## config.mk

```make
export PLATFORM = asap7
export DESIGN_NAME = multi_operand_adder_pipe
export DESIGN_NICKNAME = d
export VERILOG_FILES = /design/src/rtl/adder_pkg.sv /design/src/rtl/csa_row.sv /design/src/rtl/d_register.sv /design/src/rtl/multi_operand_adder_pipe.sv
export SDC_FILE = /design/constraint.sdc
export NUM_CORES = 1
export LEC_CHECK = 0
export BUFFER_PORTS_ARGS = -buffer_cell BUFx2_ASAP7_75t_R
export CORE_MARGIN = 0.5
export CORE_UTILIZATION = 50
export CORNER = BC
export DETAILED_ROUTE_END_ITERATION = 10
export GPL_TIMING_DRIVEN = 0
export PLACE_DENSITY = 0.73
export SYNTH_ARGS = -nofsm -noshare
export SYNTH_HDL_FRONTEND = slang
export SYNTH_SLANG_ARGS = --single-unit
```

## constraint.sdc

```tcl
# times in ps, capacitances in fF
create_clock -name clk -period 455 [get_ports clk]
set_input_delay 68.25 -clock clk [delete_from_list [all_inputs] [get_ports clk]]
set_output_delay 68.25 -clock clk [all_outputs]
set_load 3 [all_outputs]
```

## src/rtl/adder_pkg.sv

```systemverilog
// Shared types and constant functions for the multi-operand adder pipeline.
package adder_pkg;

  // Sideband that travels alongside each operand set through the stages.
  typedef struct packed {
    logic sgn;
    logic sat;
    logic vld;
  } side_t;

  // Internal width: enough headroom for the sum of n sign-extended operands.
  function automatic int unsigned int_width(int unsigned w, int unsigned n);
    return w + $clog2(n) + 1;
  endfunction

  // Operand count after one 3:2 compressor level.
  function automatic int unsigned next_cnt(int unsigned n);
    return 2 * (n / 3) + (n % 3);
  endfunction

  // Number of compressor levels needed to reduce n operands to two.
  function automatic int unsigned num_levels(int unsigned n);
    int unsigned c = n;
    int unsigned l = 0;
    while (c > 2) begin
      c = next_cnt(c);
      l++;
    end
    return l;
  endfunction

  // Operand count entering tree level lvl.
  function automatic int unsigned cnt_at(int unsigned n, int unsigned lvl);
    int unsigned c = n;
    for (int unsigned i = 0; i < lvl; i++) c = next_cnt(c);
    return c;
  endfunction

  // First tree level evaluated in pipeline stage s; levels spread evenly.
  function automatic int unsigned first_level(int unsigned levels, int unsigned depth,
                                              int unsigned s);
    return (s * levels) / depth;
  endfunction

  // Signed clamp values, right-aligned in 64 bits.
  function automatic logic [63:0] sat_pos(int unsigned w);
    return (64'd1 << (w - 1)) - 64'd1;
  endfunction

  function automatic logic [63:0] sat_neg(int unsigned w);
    return 64'd1 << (w - 1);
  endfunction

endpackage

```

## src/rtl/csa_row.sv

```systemverilog
// One row of 3:2 carry-save compressors; carry is returned pre-shifted by one.
module csa_row #(
  parameter int unsigned Width = 8
) (
  input  logic [Width-1:0] x,
  input  logic [Width-1:0] y,
  input  logic [Width-1:0] z,
  output logic [Width-1:0] s,
  output logic [Width-1:0] c
);

  // Bitwise full adders; the carry out of the top bit falls off (modular sum).
  always_comb begin
    s = x ^ y ^ z;
    c = {(x[Width-2:0] & y[Width-2:0]) | (x[Width-2:0] & z[Width-2:0]) |
         (y[Width-2:0] & z[Width-2:0]), 1'b0};
  end

endmodule

```

## src/rtl/d_register.sv

```systemverilog
// Enabled register with synchronous flush and asynchronous active-low reset to zero.
module d_register #(
  parameter int unsigned Width = 1
) (
  input  logic             clk,
  input  logic             rst_n,
  input  logic             en,
  input  logic             flush,
  input  logic [Width-1:0] d,
  output logic [Width-1:0] q
);

  // State update: reset wins, then flush, then load on enable.
  always_ff @(posedge clk or negedge rst_n) begin
    if (!rst_n) begin
      q <= '0;
    end else if (flush) begin
      q <= '0;
    end else if (en) begin
      q <= d;
    end
  end

endmodule

```

## src/rtl/multi_operand_adder_pipe.sv

```systemverilog
// Pipelined N-operand adder: CSA tree spread over _DEPTH stages, final CPA,
// overflow detection and optional saturation in the last stage.
module multi_operand_adder_pipe
  import adder_pkg::*;
#(
  parameter int unsigned _W     = 32,
  parameter int unsigned _N     = 4,
  parameter int unsigned _DEPTH = 2
) (
  input  logic              clk,
  input  logic              rst_n,
  input  logic              in_vld,
  output logic              in_rdy,
  input  logic [_N*_W-1:0]  a,
  input  logic              sgn,
  input  logic              sat,
  output logic [_W-1:0]     sum,
  output logic              ovf,
  output logic              out_vld,
  input  logic              out_rdy
);

  localparam int unsigned IW = int_width(_W, _N);
  localparam int unsigned L  = num_levels(_N);
  localparam int unsigned LA = (L > 0) ? L : 1;
  localparam logic [63:0] SatPos64 = sat_pos(_W);
  localparam logic [63:0] SatNeg64 = sat_neg(_W);

  logic          adv;
  logic [IW-1:0] stage_in  [_DEPTH][_N];
  logic [IW-1:0] stage_out [_DEPTH][_N];
  side_t         side_in   [_DEPTH];
  logic [IW-1:0] lvl_in    [LA][_N];
  logic [IW-1:0] lvl_out   [LA][_N];

  // Whole pipeline advances together whenever the output slot is free.
  assign adv    = out_rdy | ~out_vld;
  assign in_rdy = adv;

  // Stage-0 operands extended to the internal width per sgn.
  for (genvar k = 0; k < _N; k++) begin : g_ext
    logic [_W-1:0] op;
    assign op             = a[k*_W +: _W];
    assign stage_in[0][k] = {{(IW - _W){sgn & op[_W-1]}}, op};
  end
  assign side_in[0] = '{sgn: sgn, sat: sat, vld: in_vld & adv};

  // Compressor tree levels.
  for (genvar l = 0; l < L; l++) begin : g_lvl
    localparam int unsigned Cin  = cnt_at(_N, l);
    localparam int unsigned Grp  = Cin / 3;
    localparam int unsigned Cout = next_cnt(Cin);
    for (genvar g = 0; g < Grp; g++) begin : g_csa
      csa_row #(.Width(IW)) u_csa (
        .x(lvl_in[l][3*g]),
        .y(lvl_in[l][3*g+1]),
        .z(lvl_in[l][3*g+2]),
        .s(lvl_out[l][2*g]),
        .c(lvl_out[l][2*g+1])
      );
    end
    for (genvar r = 0; r < Cin % 3; r++) begin : g_pass
      assign lvl_out[l][2*Grp+r] = lvl_in[l][3*Grp+r];
    end
    for (genvar k = Cout; k < _N; k++) begin : g_zero
      assign lvl_out[l][k] = '0;
    end
  end

  // Map tree levels onto pipeline stages; a stage with no level just forwards.
  for (genvar s = 0; s < _DEPTH; s++) begin : g_stage
    localparam int unsigned Lb = first_level(L, _DEPTH, s);
    localparam int unsigned Le = first_level(L, _DEPTH, s + 1);
    if (Le > Lb) begin : g_tree
      for (genvar k = 0; k < _N; k++) begin : g_k
        assign lvl_in[Lb][k]   = stage_in[s][k];
        assign stage_out[s][k] = lvl_out[Le-1][k];
      end
      for (genvar l = Lb + 1; l < Le; l++) begin : g_chain
        for (genvar k = 0; k < _N; k++) begin : g_k
          assign lvl_in[l][k] = lvl_out[l-1][k];
        end
      end
    end else begin : g_fwd
      for (genvar k = 0; k < _N; k++) begin : g_k
        assign stage_out[s][k] = stage_in[s][k];
      end
    end
  end

  // Inter-stage registers; data loads only for valid sets, valid shifts on adv.
  for (genvar s = 1; s < _DEPTH; s++) begin : g_reg
    logic [_N*IW+1:0] d;
    logic [_N*IW+1:0] q;
    logic             vld_q;
    for (genvar k = 0; k < _N; k++) begin : g_k
      assign d[k*IW +: IW] = stage_out[s-1][k];
      assign stage_in[s][k] = q[k*IW +: IW];
    end
    assign d[_N*IW +: 2] = {side_in[s-1].sgn, side_in[s-1].sat};
    d_register #(.Width(_N*IW+2)) u_data (
      .clk(clk), .rst_n(rst_n), .en(adv & side_in[s-1].vld), .flush(1'b0), .d(d), .q(q)
    );
    d_register #(.Width(1)) u_vld (
      .clk(clk), .rst_n(rst_n), .en(adv), .flush(1'b0), .d(side_in[s-1].vld), .q(vld_q)
    );
    assign side_in[s] = '{sgn: q[_N*IW+1], sat: q[_N*IW], vld: vld_q};
  end

  side_t         fin;
  logic [IW-1:0] total;
  logic [IW-_W:0]   hi_s;
  logic [IW-_W-1:0] hi_u;
  logic          ovf_d;
  logic [_W-1:0] sum_d;
  logic [_W:0]   out_q;

  assign fin = side_in[_DEPTH-1];

  // Final carry-propagate add, range check and clamp.
  always_comb begin
    total = stage_out[_DEPTH-1][0] + stage_out[_DEPTH-1][1];
    hi_s  = total[IW-1:_W-1];
    hi_u  = total[IW-1:_W];
    // Signed fits iff the bits above the sign are all copies of it.
    ovf_d = fin.sgn ? ~((&hi_s) | ~(|hi_s)) : (|hi_u);
    sum_d = total[_W-1:0];
    if (fin.sat && ovf_d) begin
      if (!fin.sgn)        sum_d = '1;
      else if (total[IW-1]) sum_d = SatNeg64[_W-1:0];
      else                 sum_d = SatPos64[_W-1:0];
    end
  end

  d_register #(.Width(_W+1)) u_out (
    .clk(clk), .rst_n(rst_n), .en(adv & fin.vld), .flush(1'b0), .d({ovf_d, sum_d}), .q(out_q)
  );
  d_register #(.Width(1)) u_out_vld (
    .clk(clk), .rst_n(rst_n), .en(adv), .flush(1'b0), .d(fin.vld), .q(out_vld)
  );

  assign sum = out_q[_W-1:0];
  assign ovf = out_q[_W];

endmodule

```

Word-level counts from Yosys, hierarchy flattened
Cells that the tools add are included.

Flip-flop bits (word level): 141. Latch bits: 0. Memory bits (writable): 0. ROM bits: 0. Input port bits: 134. Output and inout bits: 35. Logic and storage cells: 39. Memories kept: 0.

Add/sub/neg operators: 1. Multiply operators: 0. Divide/modulo/power cells: 0. Magnitude comparators: 0. Equality and inequality tests: 0. Shift-type cells: 0. Mux-type cells: 4. Bitwise operators: 26. Reduce and logical (&&, ||, !) cells: 4.

Operator list (count): $and A34 B34 Y34 (6); $xor A35 B35 Y35 (4); $or A34 B34 Y34 (4); $mux W32 (3); $add A35 B35 Y35 (1); $and A1 B1 Y1 (7); $reduce_and A4 Y1 (1); $reduce_or A4 Y1 (1); $not A1 Y1 (3); $reduce_or A3 Y1 (1); $or A1 B1 Y1 (2); $logic_and A1 B1 Y1 (1); $mux W1 (1).

Longest topological paths before layout
Gate-level depths: netlist of the first run.

Depth in word-level cells: 11. Gate-level depth with buffers: 14. Gate-level depth less buffers: 13.

Modules after synthesis
From an unflattened synthesis of the first run, not the netlist that was laid out.

Cell total of the unflattened synthesis: 1519. Area total of the unflattened synthesis: 197.544 sq um.

By module, submodules not included: d_register (g_reg[1].u_data) (times used 1, cells each 759, area an instance 107.615 sq um, seq. area each 53.829 sq um); multi_operand_adder_pipe (times used 1, cells each 359, area an instance 42.690 sq um, seq. area each 0.000 sq um); d_register (u_out) (times used 1, cells each 177, area an instance 24.961 sq um, seq. area each 12.510 sq um); csa_row (times used 2, cells each 106, area an instance 10.381 sq um, seq. area each 0.000 sq um); d_register (g_reg[1].u_vld ...) (times used 2, cells each 6, area an instance 0.758 sq um, seq. area each 0.379 sq um).

Least setup slack after synthesis of the first run
Ideal clock, no wire load.

Path kind: flip-flop to flip-flop. Start point: register g_reg[1].u_data.q[37]. End point: register u_out.q[18]. Setup time: 14.6 ps. Arrival time: 396.7 ps. Data required time: 440.4 ps. Setup slack: 43.7 ps. Stages on the path, launching flop included: 15. Path buffers: 1. Clock period less this slack: 411.3 ps. Path through: DFFASRHQNx1 FAx1 INVx1 FAx1 AO211x2 AND4x2 AO221x1 AO221x2 AO221x1 XNOR2x1 OR4x1 OAI21x1 BUFx6f OA21x2 OA21x2.

Cells in the longest elaborated chain, start to end: 11. Elaborated cells between the ends (all ways): 18. Those cells by class: add/sub: 1; mux: 4; bitwise: 9; reduce/logical: 4.

RTL lines: start, declared (RTL line d_register.sv:10) `output logic [Width-1:0] q`; start signal, assigned (RTL line d_register.sv:16) `q <= '0;`; start signal, assigned (RTL line d_register.sv:18) `q <= '0;`; start signal, assigned (RTL line d_register.sv:20) `q <= d;`; $and A34 B34 Y34 (RTL line csa_row.sv:15) `c = {(x[Width-2:0] & y[Width-2:0]) | (x[Width-2:0] & z[Width-2:0]) |`; $or A34 B34 Y34 (2 in a row) (RTL line csa_row.sv:15); $add A35 B35 Y35 * (RTL line multi_operand_adder_pipe.sv:122) `total = stage_out[_DEPTH-1][0] + stage_out[_DEPTH-1][1];`; $reduce_or A4 Y1 (RTL line multi_operand_adder_pipe.sv:126) `ovf_d = fin.sgn ? ~((&hi_s) | ~(|hi_s)) : (|hi_u);`; $not A1 Y1 (RTL line multi_operand_adder_pipe.sv:126); $or A1 B1 Y1 (RTL line multi_operand_adder_pipe.sv:126); $not A1 Y1 (RTL line multi_operand_adder_pipe.sv:126); $mux W1 (RTL line multi_operand_adder_pipe.sv:126); $logic_and A1 B1 Y1 (RTL line multi_operand_adder_pipe.sv:128) `if (fin.sat && ovf_d) begin`; $mux W32 * (RTL line multi_operand_adder_pipe.sv:128); end signal, assigned (RTL line d_register.sv:16); end signal, assigned (RTL line d_register.sv:18); end signal, assigned (RTL line d_register.sv:20); end, declared (RTL line d_register.sv:10).

Every way passes the cells marked *; elsewhere a longest branch is shown, timed or not. A chain may end at the register's enable or synchronous reset.

Final worst setup path of the first run
Start point: register g_reg[1].u_data.q[72]. End point: register u_out.q[18].

The elaborated chain is that of the path after synthesis.

==> impl_metrics.toml, run 1 <==
[outcome]
status = "completed"

[critical_path]
critPathLaunch = "g_reg[1].u_data.q[72]"
classification_of_the_worst_setup_path = "register to register"
timing.critical_path.slowest_stage_cell = "FAx1"
worst-path-stages = 14
cp.required_ps = 502
critical_path.most_common_cell = "FAx1"
crit_path_start_kind = "register"
regToRegEndpoint = "u_out.q[18]"
rr_worst_depth = 14
worst_setup_path_end_kind = "register"
crit-reg2reg-launch = "g_reg[1].u_data.q[72]"
crit_buf_inv = 2
worst-endpoint-arrival_ps = 494
timing.critical_path.cells = "FAx1 -> INVx1 -> FAx1 -> AO211x2 -> AND4x2 -> AO21x2 -> AOI221x1 -> AND4x1 -> OR5x1 -> NAND2x1 -> NOR2x1 -> NOR2x2 -> BUFx4f -> OA21x2"
worstSetupEndpoint = "u_out.q[18]"
worst_path_dominant_cell_family = "simple AND/OR/NAND/NOR gates"
cp_max_fo = 10
r2r_setup_slack_ps = 8
critical_path.max_stage_delay_ps = 58

[pwr]
power.static_leakage_nw = 92.6
power_per_cell_area_nw_per_um2 = 19400
power.ir.vdd_worst_mv = 6.39

[routing]
ant_nets = 0
wl_mm = 3.04
drtPass1Iterations = 4
remaining_drc_errors = 0
initialDrtViolationCount = 302
via_count = 10300
vias_per_cell = 7.03
avgRoutedWirePerCell_um = 2.07

[grt]
grt_pass1_vias = 9476
grt_max_degree = 57
grt_remaining_overflow = 0
track_usage = 0.119
grt_pass1_wl_mm = 4.78

[cts]
tritoncts = "built"
tritoncts_num_sinks = 136
htree_depth = 4
clkLatencyLatePin_ps = 66
cts_max_path_buffers = 2
number_of_buffers_added_by_the_clock_tree_synthesis_step = 17
cts.hold.buffers_added = 0
cts_root_buf = "BUFx4"
post_cts.resized_instances = 0
path_clk_slew_ps = 14

[die]
dieArea_um2 = 316
core.rowCount = 62
floorplan.die.height_um = 17.8
die_w_um = 17.8
count_of_pins_on_the_block_boundary = 169
initial_utilization = 0.502
core_um2 = 280

[timing]
timing.final.crit_period_ps = 447
timing_max_transition_violations_final = 0
setup_viol = 0
fin_worst_skew_ps = 8.21
timing_hold_violations_final = 0
fmax_mhz = 2240
worst_tran_pin_value_ps = 122
slew_headroom = 0.620
portion_of_the_clock_cycle_consumed_by_the_worst_path_in_the_final_layout = 0.983

[place]
gp_routability_congestion = 0.590
detailed_place_hpwl_mm = 2.52
place_area_um2 = 163
portBuffers = 167

[logic_synthesis]
syn-cell-area_um2 = 141
synth_ff_type = "DFFASRHQNx1"
postSynthCellCount = 999
avgSynthCellArea_um2 = 0.141
ys.warnings.count = 1
synth-seq-area-share = 0.366
seq_cells_post_synth = 136
async_reset_ff_frac = 1.00
yosys.cell_types.count = 44

[flow_run]
max_cap_viol = 0

[finish]
finish.instance_area_um2 = 171
postLayoutCoreUtil = 0.610
diodes = 0
post_route_cells_drive_above_1_share = 0.383
area.growth.synth_to_final_pct = 21.4
num-nets-final = 1530

[worst_hold_path]
timing.hold.worst.class = "input port to async pin"
-- layout make-up --
class | instances | area (um^2)
buffer | 39 | 3.00
clock buffer | 18 | 3.60
clock inverter | 14 | 3.32
fill | 1468 | 109
inverter | 135 | 5.93
multi-input combinational | 688 | 80.3
sequential | 136 | 51.6
tap | 124 | 3.62
tie | 136 | 5.95
timing repair buffer | 178 | 13.6
-- through the flow --
stage / TNS [ps] / hold WS [ps] / power (mW) / instances / setup slack [ps]
after CTS: 0 / 15.0 / 3.29 / 1459 / 1.21
final: 0 / 12.5 / 3.31 / 1468 / 7.96
after global placement: 0 / 43.2 / 2.79 / 1425 / 7.67
after detailed placement: 0 / 43.5 / 2.80 / 1427 / 4.46
after global routing: -0.346 / 10.9 / 3.42 / 1468 / -0.137
after floorplan: 0 / 41.6 / 2.50 / 1134 / 43.7
-- where the power goes --
part	switching, mW	leakage, nW	internal [mW]
clock	0.235	4.87	0.253
combinational	1.08	71.4	1.11
sequential	0.0595	16.3	0.573
-- what timing repair did --
item                       in CTS  in global routing
setup buffers                   0                  9
setup endpoints to repair       4                 22
pin swaps                       1                  5
-- Yosys cell counts (all sizes together) (3+ instances only) --
| library cell | count | area [um^2] |
|---|---|---|
| AND2 | 57 | 4.99 |
| AND3 | 58 | 5.07 |
| AND4 | 7 | 0.729 |
| AO21 | 80 | 7.03 |
| AO22 | 14 | 1.84 |
| AO221 | 11 | 1.63 |
| AO31 | 7 | 1.63 |
| AO32 | 5 | 0.583 |
| AOI21 | 31 | 3.62 |
| AOI221 | 5 | 1.02 |
| BUF | 39 | 3.00 |
| DFFASRHQN | 136 | 51.6 |
| FA | 65 | 13.3 |
| INV | 135 | 5.93 |
| MAJ | 20 | 2.62 |
| NAND2 | 82 | 7.17 |
| NOR2 | 33 | 3.00 |
| OA21 | 94 | 9.59 |
| OA211 | 5 | 0.583 |
| OA31 | 3 | 0.656 |
| OAI21 | 11 | 1.28 |
| OR2 | 15 | 1.34 |
| OR3 | 12 | 1.05 |
| OR4 | 3 | 0.306 |
| XNOR2 | 35 | 5.69 |
| XOR2 | 26 | 4.18 |
-- sequential cells by signal, summed over array words and instances (netlist names) --
name and cells:
g.u_data.q 101, g.u_vld.q 1, u_out.q 33, u_out_vld.q 1
-- routing by layer --
layer / track usage / vias to the layer above / part of all wire / routed length [um]
M5: 0.0206 / 0 / 0.018 / 54
M7: 0 / - / 0 / 0
M1: - / 3691 / - / -
M6: 0 / 0 / 0 / 0
M3: 0.228 / 796 / 0.48 / 1450
M4: 0.0292 / 95 / 0.13 / 387
M2: 0.309 / 5740 / 0.38 / 1150
-- worst min path at each step --
stage                              start                     to  slack [ps]
floorplan           g_reg[1].u_data.q[0]   g_reg[1].u_data.q[0]          42
global placement    g_reg[1].u_data.q[1]   g_reg[1].u_data.q[1]          43
detailed placement  g_reg[1].u_data.q[5]   g_reg[1].u_data.q[5]          43
CTS                               a[101]  g_reg[1].u_data.q[75]          15
global route                       rst_n  g_reg[1].u_data.q[61]          11
finish                             rst_n  g_reg[1].u_data.q[25]          12
-- cells by family after synthesis --
kind of cell | after synthesis | share of synthesized area
simple gates | 272 | 0.173
compound gates | 270 | 0.214
buf+inv | 174 | 0.0635
flops | 136 | 0.366
fa+ha+maj | 85 | 0.113
xor+xnor | 61 | 0.0701
other cells | 1 | 0.000311
-- cells in the final DEF (no fill, tap or decap), types with 3 or more instances in the layout --
cell / n
AO221x1: 9
XOR2x2: 25
AO22x1: 14
FAx1: 65
AOI221x1: 5
OA211x2: 5
TIEHIx1: 136
BUFx3: 10
XNOR2x2: 30
INVx5: 6
OR4x1: 3
AO21x1: 78
NOR2x1: 31
OA31x2: 3
XNOR2x1: 5
OAI21x1: 11
OR2x2: 14
AO32x1: 5
NAND2x1: 82
OR3x1: 12
MAJx2: 20
AO31x2: 7
AND2x2: 57
AND3x1: 58
AOI21x1: 31
BUFx10: 16
OA21x2: 94
AND4x1: 6
INVx1: 133
DFFASRHQNx1: 136
CKINVDCx6p67: 5
BUFx2: 202
No activity file was read; power rests on OpenSTA's default activity.
==> inputs of run 2 (changes only) <==
Clock period 455 ps to 475 ps, I/O delays scaled along.
==> run 2 against run 1 <==
Net effect:
- final area fell by 0.46%
- combinational power fell by 5%
- sequential power fell by 4.3%
- non-clock buffer count fell by 9
- flip-flop and latch count did not move
==> impl_metrics.toml, run 2 (synthesis results as in run 1) <==
[outcome]
status = "completed"

[pwr]
total_power_consumption_of_the_routed_design_mw = 3.15
power.static_leakage_nw = 91.9
power_per_cell_area_nw_per_um2 = 18500
sw_frac_of_total = 0.417
power.ir.vdd_worst_mv = 6.03
cell_internal_pwr_mw = 1.83
comb_power_share = 0.659
p_seq_frac = 0.193
p_switching_mw = 1.31
clkPwrFrac = 0.149

[grt]
grt_remaining_overflow = 0
track_usage = 0.119
grt_pass1_vias = 9478
grt_pass1_wl_mm = 4.78
grt_max_degree = 57

[timing]
worst_tran_pin_value_ps = 118
timing_hold_violations_final = 0
tns_ps = 0
fin_worst_skew_ps = 8.51
setup_viol = 0
portion_of_the_clock_cycle_consumed_by_the_worst_path_in_the_final_layout = 0.969
grt_setup_unrepaired = "no"
timing_max_transition_violations_final = 0
timing.final.crit_period_ps = 460
fmax_mhz = 2170
slew_headroom = 0.630

[cts]
cts.hold.buffers_added = 0
clkLatencyLatePin_ps = 67
post_cts.resized_instances = 0
cts_setup_buffers = 0
tritoncts = "built"
cts_max_path_buffers = 2
number_of_buffers_added_by_the_clock_tree_synthesis_step = 17
tritoncts_num_sinks = 136
cts_root_buf = "BUFx4"
htree_depth = 4
path_clk_slew_ps = 14

[critical_path]
cp.required_ps = 522
crit-reg2reg-launch = "g_reg[1].u_data.q[36]"
critPathLaunch = "g_reg[1].u_data.q[36]"
timing.critical_path.cells = "FAx1 -> NAND2x1 -> FAx1 -> OR3x1 -> AND4x2 -> AO221x1 -> AO221x2 -> AO221x1 -> XNOR2x1 -> OR4x1 -> OAI21x1 -> BUFx6f -> OA21x2 -> OA21x2"
worst_setup_path_end_kind = "register"
classification_of_the_worst_setup_path = "register to register"
worst-endpoint-arrival_ps = 507
cp_max_fo = 10
r2r_setup_slack_ps = 15
timing.critical_path.slowest_stage_cell = "FAx1"
rr_worst_depth = 14
regToRegEndpoint = "u_out.q[18]"
worstSetupEndpoint = "u_out.q[18]"
critical_path.max_stage_delay_ps = 56
crit_path_start_kind = "register"

[finish]
diodes = 0
max_reg_flops = 101
mostFrequentLayoutCells = "202 x BUFx2, 136 x DFFASRHQNx1, 136 x TIEHIx1"
num-nets-final = 1521
largest_register = "g.u_data.q"
finish.instance_area_um2 = 170
post_route_cells_drive_above_1_share = 0.379
layout_commonest_cell = "BUFx2"
area.growth.synth_to_final_pct = 20.8
layout_top_registers = "g.u_data.q: 101 flops, u_out.q: 33 flops"

[routing]
via_count = 10300
vias_per_cell = 7.04
initialDrtViolationCount = 289
drtPass1Iterations = 4
wl_mm = 3.04
remaining_drc_errors = 0
avgRoutedWirePerCell_um = 2.08
ant_nets = 0

[die]
initial_utilization = 0.502
core.rowCount = 62
core_um2 = 280
floorplan.die.height_um = 17.8
die_w_um = 17.8
count_of_pins_on_the_block_boundary = 169
dieArea_um2 = 316

[place]
portBuffers = 167
place_area_um2 = 163
detailed_place_hpwl_mm = 2.52
gp_routability_congestion = 0.590

[flow_run]
max_cap_viol = 0

[worst_hold_path]
timing.hold.worst.class = "input port to async pin"
-- run 2: cell types whose count changed in the layout (fill, tap and decap cells not counted), sizes merged --
| cell | change |
|---|---|
| BUF | -9 |
-- run 2: worst min-delay path by stage --
stage                              start  cells after the start               endpoint
CTS                               a[101]                      2  g_reg[1].u_data.q[75]
detailed placement  g_reg[1].u_data.q[5]                      1   g_reg[1].u_data.q[5]
finish                             rst_n                      1  g_reg[1].u_data.q[25]
floorplan           g_reg[1].u_data.q[0]                      1   g_reg[1].u_data.q[0]
global placement    g_reg[1].u_data.q[1]                      1   g_reg[1].u_data.q[1]
global route                       rst_n                      1  g_reg[1].u_data.q[61]
-- run 2: stage by stage --
stage          setup WS (ps)  utilization  hold WS (ps)  cells
3_5_place_dp            24.5        0.582          43.5   1427
6_report                14.6        0.607          13.5   1459
2_1_floorplan           63.7            -          41.6   1134
3_3_place_gp            27.7        0.580          43.2   1425
5_1_grt                 2.17        0.607          13.9   1459
4_1_cts                 19.4        0.607          18.0   1459
-- run 2: worst max-delay path, delay by kind of cell (launching register included) --
family / cells / cell delay (ps)
fa+ha+maj: 2 / 83
compound gates: 6 / 144
xor+xnor: 1 / 19
buf+inv: 1 / 23
flops: 1 / 53
simple gates: 4 / 114
-- run 2: power groups by stage --
| stage | registers [mW] | logic [mW] | clock network (mW) |
|---|---|---|---|
| after floorplan | 0.610 | 1.79 | 0 |
| after detailed placement | 0.616 | 2.07 | 0 |
| after global routing | 0.611 | 2.16 | 0.483 |
| final | 0.606 | 2.07 | 0.468 |
| after CTS | 0.606 | 2.07 | 0.471 |
| after global placement | 0.617 | 2.05 | 0 |
-- run 2: layout make-up --
cell class | count | area (um^2)
tie cells | 136 | 5.95
clock buffers | 18 | 3.60
inverters | 135 | 5.93
multi-input cells | 688 | 80.3
flip-flops and latches | 136 | 51.6
fillers | 1476 | 110
plain buffers | 39 | 3.00
repair buffers | 169 | 12.8
clock inverters | 14 | 3.32
well taps | 124 | 3.62
-- run 2: layer usage --
metal	routed length, um	part of all wire	vias to the layer above	GRT usage
M3	1450	0.48	798	0.228
M7	0	0	-	0
M5	55	0.018	0	0.0206
M1	-	-	3673	-
M4	396	0.13	98	0.0295
M6	0	0	0	0
M2	1140	0.37	5704	0.309
==> inputs of run 3 (changes only) <==
Settings changed: CORE_ASPECT_RATIO set to 2.
==> run 3 against run 2 <==
Net effect:
- core utilization increased by 1.5 points
- non-clock buffer count unchanged
- final area is 1.0% higher
- combinational power hardly changed
- wire length is 0.69% lower
==> impl_metrics.toml, run 3 (synthesis results as in run 1) <==
[routing]
wl_mm = 3.02
via_count = 9925
initialDrtViolationCount = 200
remaining_drc_errors = 0
drtPass1Iterations = 4
m4WireLength_um = 256
m2Wirelength_um = 940
route.m3.wl_mm = 1.74
vias_per_cell = 6.58
ant_nets = 0
avgRoutedWirePerCell_um = 2.00

[critical_path]
worst-endpoint-arrival_ps = 494
cp_max_fo = 10
crit_path_start_kind = "register"
worst_setup_path_end_kind = "register"
classification_of_the_worst_setup_path = "register to register"
cp.required_ps = 518

[die]
die_w_um = 12.9
floorplan.die.height_um = 24.7
dieArea_um2 = 318
count_of_pins_on_the_block_boundary = 169
core.rowCount = 87
initial_utilization = 0.509
core_um2 = 277

[cts]
htree_depth = 4
number_of_buffers_added_by_the_clock_tree_synthesis_step = 17
tritoncts = "built"
clkLatencyLatePin_ps = 64
tritoncts_num_sinks = 136
cts_setup_buffers = 0
cts_max_path_buffers = 2
cts.hold.buffers_added = 0
cts_root_buf = "BUFx8"
post_cts.resized_instances = 0
path_clk_slew_ps = 10

[timing]
tns_ps = 0
fmax_mhz = 2220
timing_hold_violations_final = 0
timing.final.crit_period_ps = 451
timing_max_transition_violations_final = 0
setup_viol = 0
portion_of_the_clock_cycle_consumed_by_the_worst_path_in_the_final_layout = 0.950
worst_tran_pin_value_ps = 167
grt_setup_unrepaired = "no"
fin_worst_skew_ps = 9.35
slew_headroom = 0.479

[finish]
postLayoutCoreUtil = 0.621
post_route_cells_drive_above_1_share = 0.379
layout_top_registers = "g.u_data.q: 101 flops, u_out.q: 33 flops"
area.growth.synth_to_final_pct = 22.0
fill_cells = 1514
largest_register = "g.u_data.q"
area_taken_by_multi_input_logic_gates_um2 = 80.3
max_reg_flops = 101
seqCellArea_um2 = 51.6
num-nets-final = 1521
diodes = 0
mostFrequentLayoutCells = "204 x BUFx2, 136 x DFFASRHQNx1, 136 x TIEHIx1"
layout_commonest_cell = "BUFx2"

[place]
detailed_place_hpwl_mm = 2.57
portBuffers = 167
gp_routability_congestion = 0.569

[pwr]
comb_power_share = 0.633
p_switching_mw = 1.29
p_seq_frac = 0.186
power.static_leakage_nw = 93.8
sw_frac_of_total = 0.395
power.ir.vdd_worst_mv = 5.14
power_per_cell_area_nw_per_um2 = 19000
clkPwrFrac = 0.181
cell_internal_pwr_mw = 1.98

[flow_run]
max_cap_viol = 0

[grt]
grt_pass1_vias = 9668
grt_max_degree = 48
grt_pass1_wl_mm = 4.77
grt_remaining_overflow = 0
track_usage = 0.121

[worst_hold_path]
timing.hold.worst.class = "input port to async pin"

[outcome]
status = "completed"
-- run 3: cell count changes in the layout (fill, tap and decap cells not counted), moves of 3 or more --
cell,previous run,this run
BUFx10,16,0
INVx3,0,5
BUFx16f,2,18
INVx5,6,1
CKINVDCx6p67,5,0
BUFx8,0,3
-- run 3: layout make-up --
class / count / area share
Buffer: 39 / 0.0175
Multi-Input combinational cell: 688 / 0.467
Timing Repair Buffer: 169 / 0.0747
Clock buffer: 23 / 0.0365
Sequential cell: 136 / 0.300
Tie cell: 136 / 0.0346
Tap cell: 174 / 0.0295
Clock inverter: 9 / 0.00560
Inverter: 135 / 0.0345
-- run 3: final timing paths --
check,from,endpoint,slack (ps),cells after the start
setup / recovery,g_reg[1].u_data.q[37],u_out.q[21],24,14
hold / removal,rst_n,g_reg[1].u_data.q[27],9,1
setup reg to reg,g_reg[1].u_data.q[37],u_out.q[21],24,14
hold reg to reg,g_reg[1].u_data.q[15],g_reg[1].u_data.q[15],44,1
max in group asynchronous,rst_n,g_reg[1].u_data.q[71],345,3
min in group clk,a[127],g_reg[1].u_data.q[101],22,2
-- run 3: through the flow --
step           cell area, um^2  setup slack (ps)  hold WS, ps  power, mW  cells
2_1_floorplan              147              63.7         41.6       2.40   1134
3_3_place_gp               164              30.5         43.3       2.67   1475
3_5_place_dp               165              29.0         43.5       2.68   1477
4_1_cts                    172              21.8         20.0       3.28   1509
5_1_grt                    172              9.64         14.2       3.38   1509
6_report                   172              23.7         9.42       3.27   1509
-- run 3: power groups by stage --
stage	registers [mW]	clock network [mW]	logic, mW
2_1_floorplan	0.610	0	1.79
3_3_place_gp	0.617	0	2.05
3_5_place_dp	0.615	0	2.07
4_1_cts	0.608	0.596	2.07
5_1_grt	0.613	0.612	2.15
6_report	0.607	0.593	2.07
-- run 3: worst max-delay path: stages, from the launching register on --
cell	delay (ps)
DFFASRHQNx1	50
FAx1	54
INVx1	17
FAx1	31
AO211x2	32
AND4x2	27
AO221x1	26
AO221x2	29
AO221x1	25
XNOR2x1	12
OR4x1	35
OAI21x1	35
BUFx6f	24
OA21x2	16
OA21x2	15
-- run 3: routing by layer --
layer,part of all wire,up-vias,global-route usage
M2,0.31,5554,0.243
M3,0.58,610,0.284
M1,-,3673,-
M7,0,-,0
M4,0.085,88,0.0258
M6,0,0,0
M5,0.027,0,0.0304
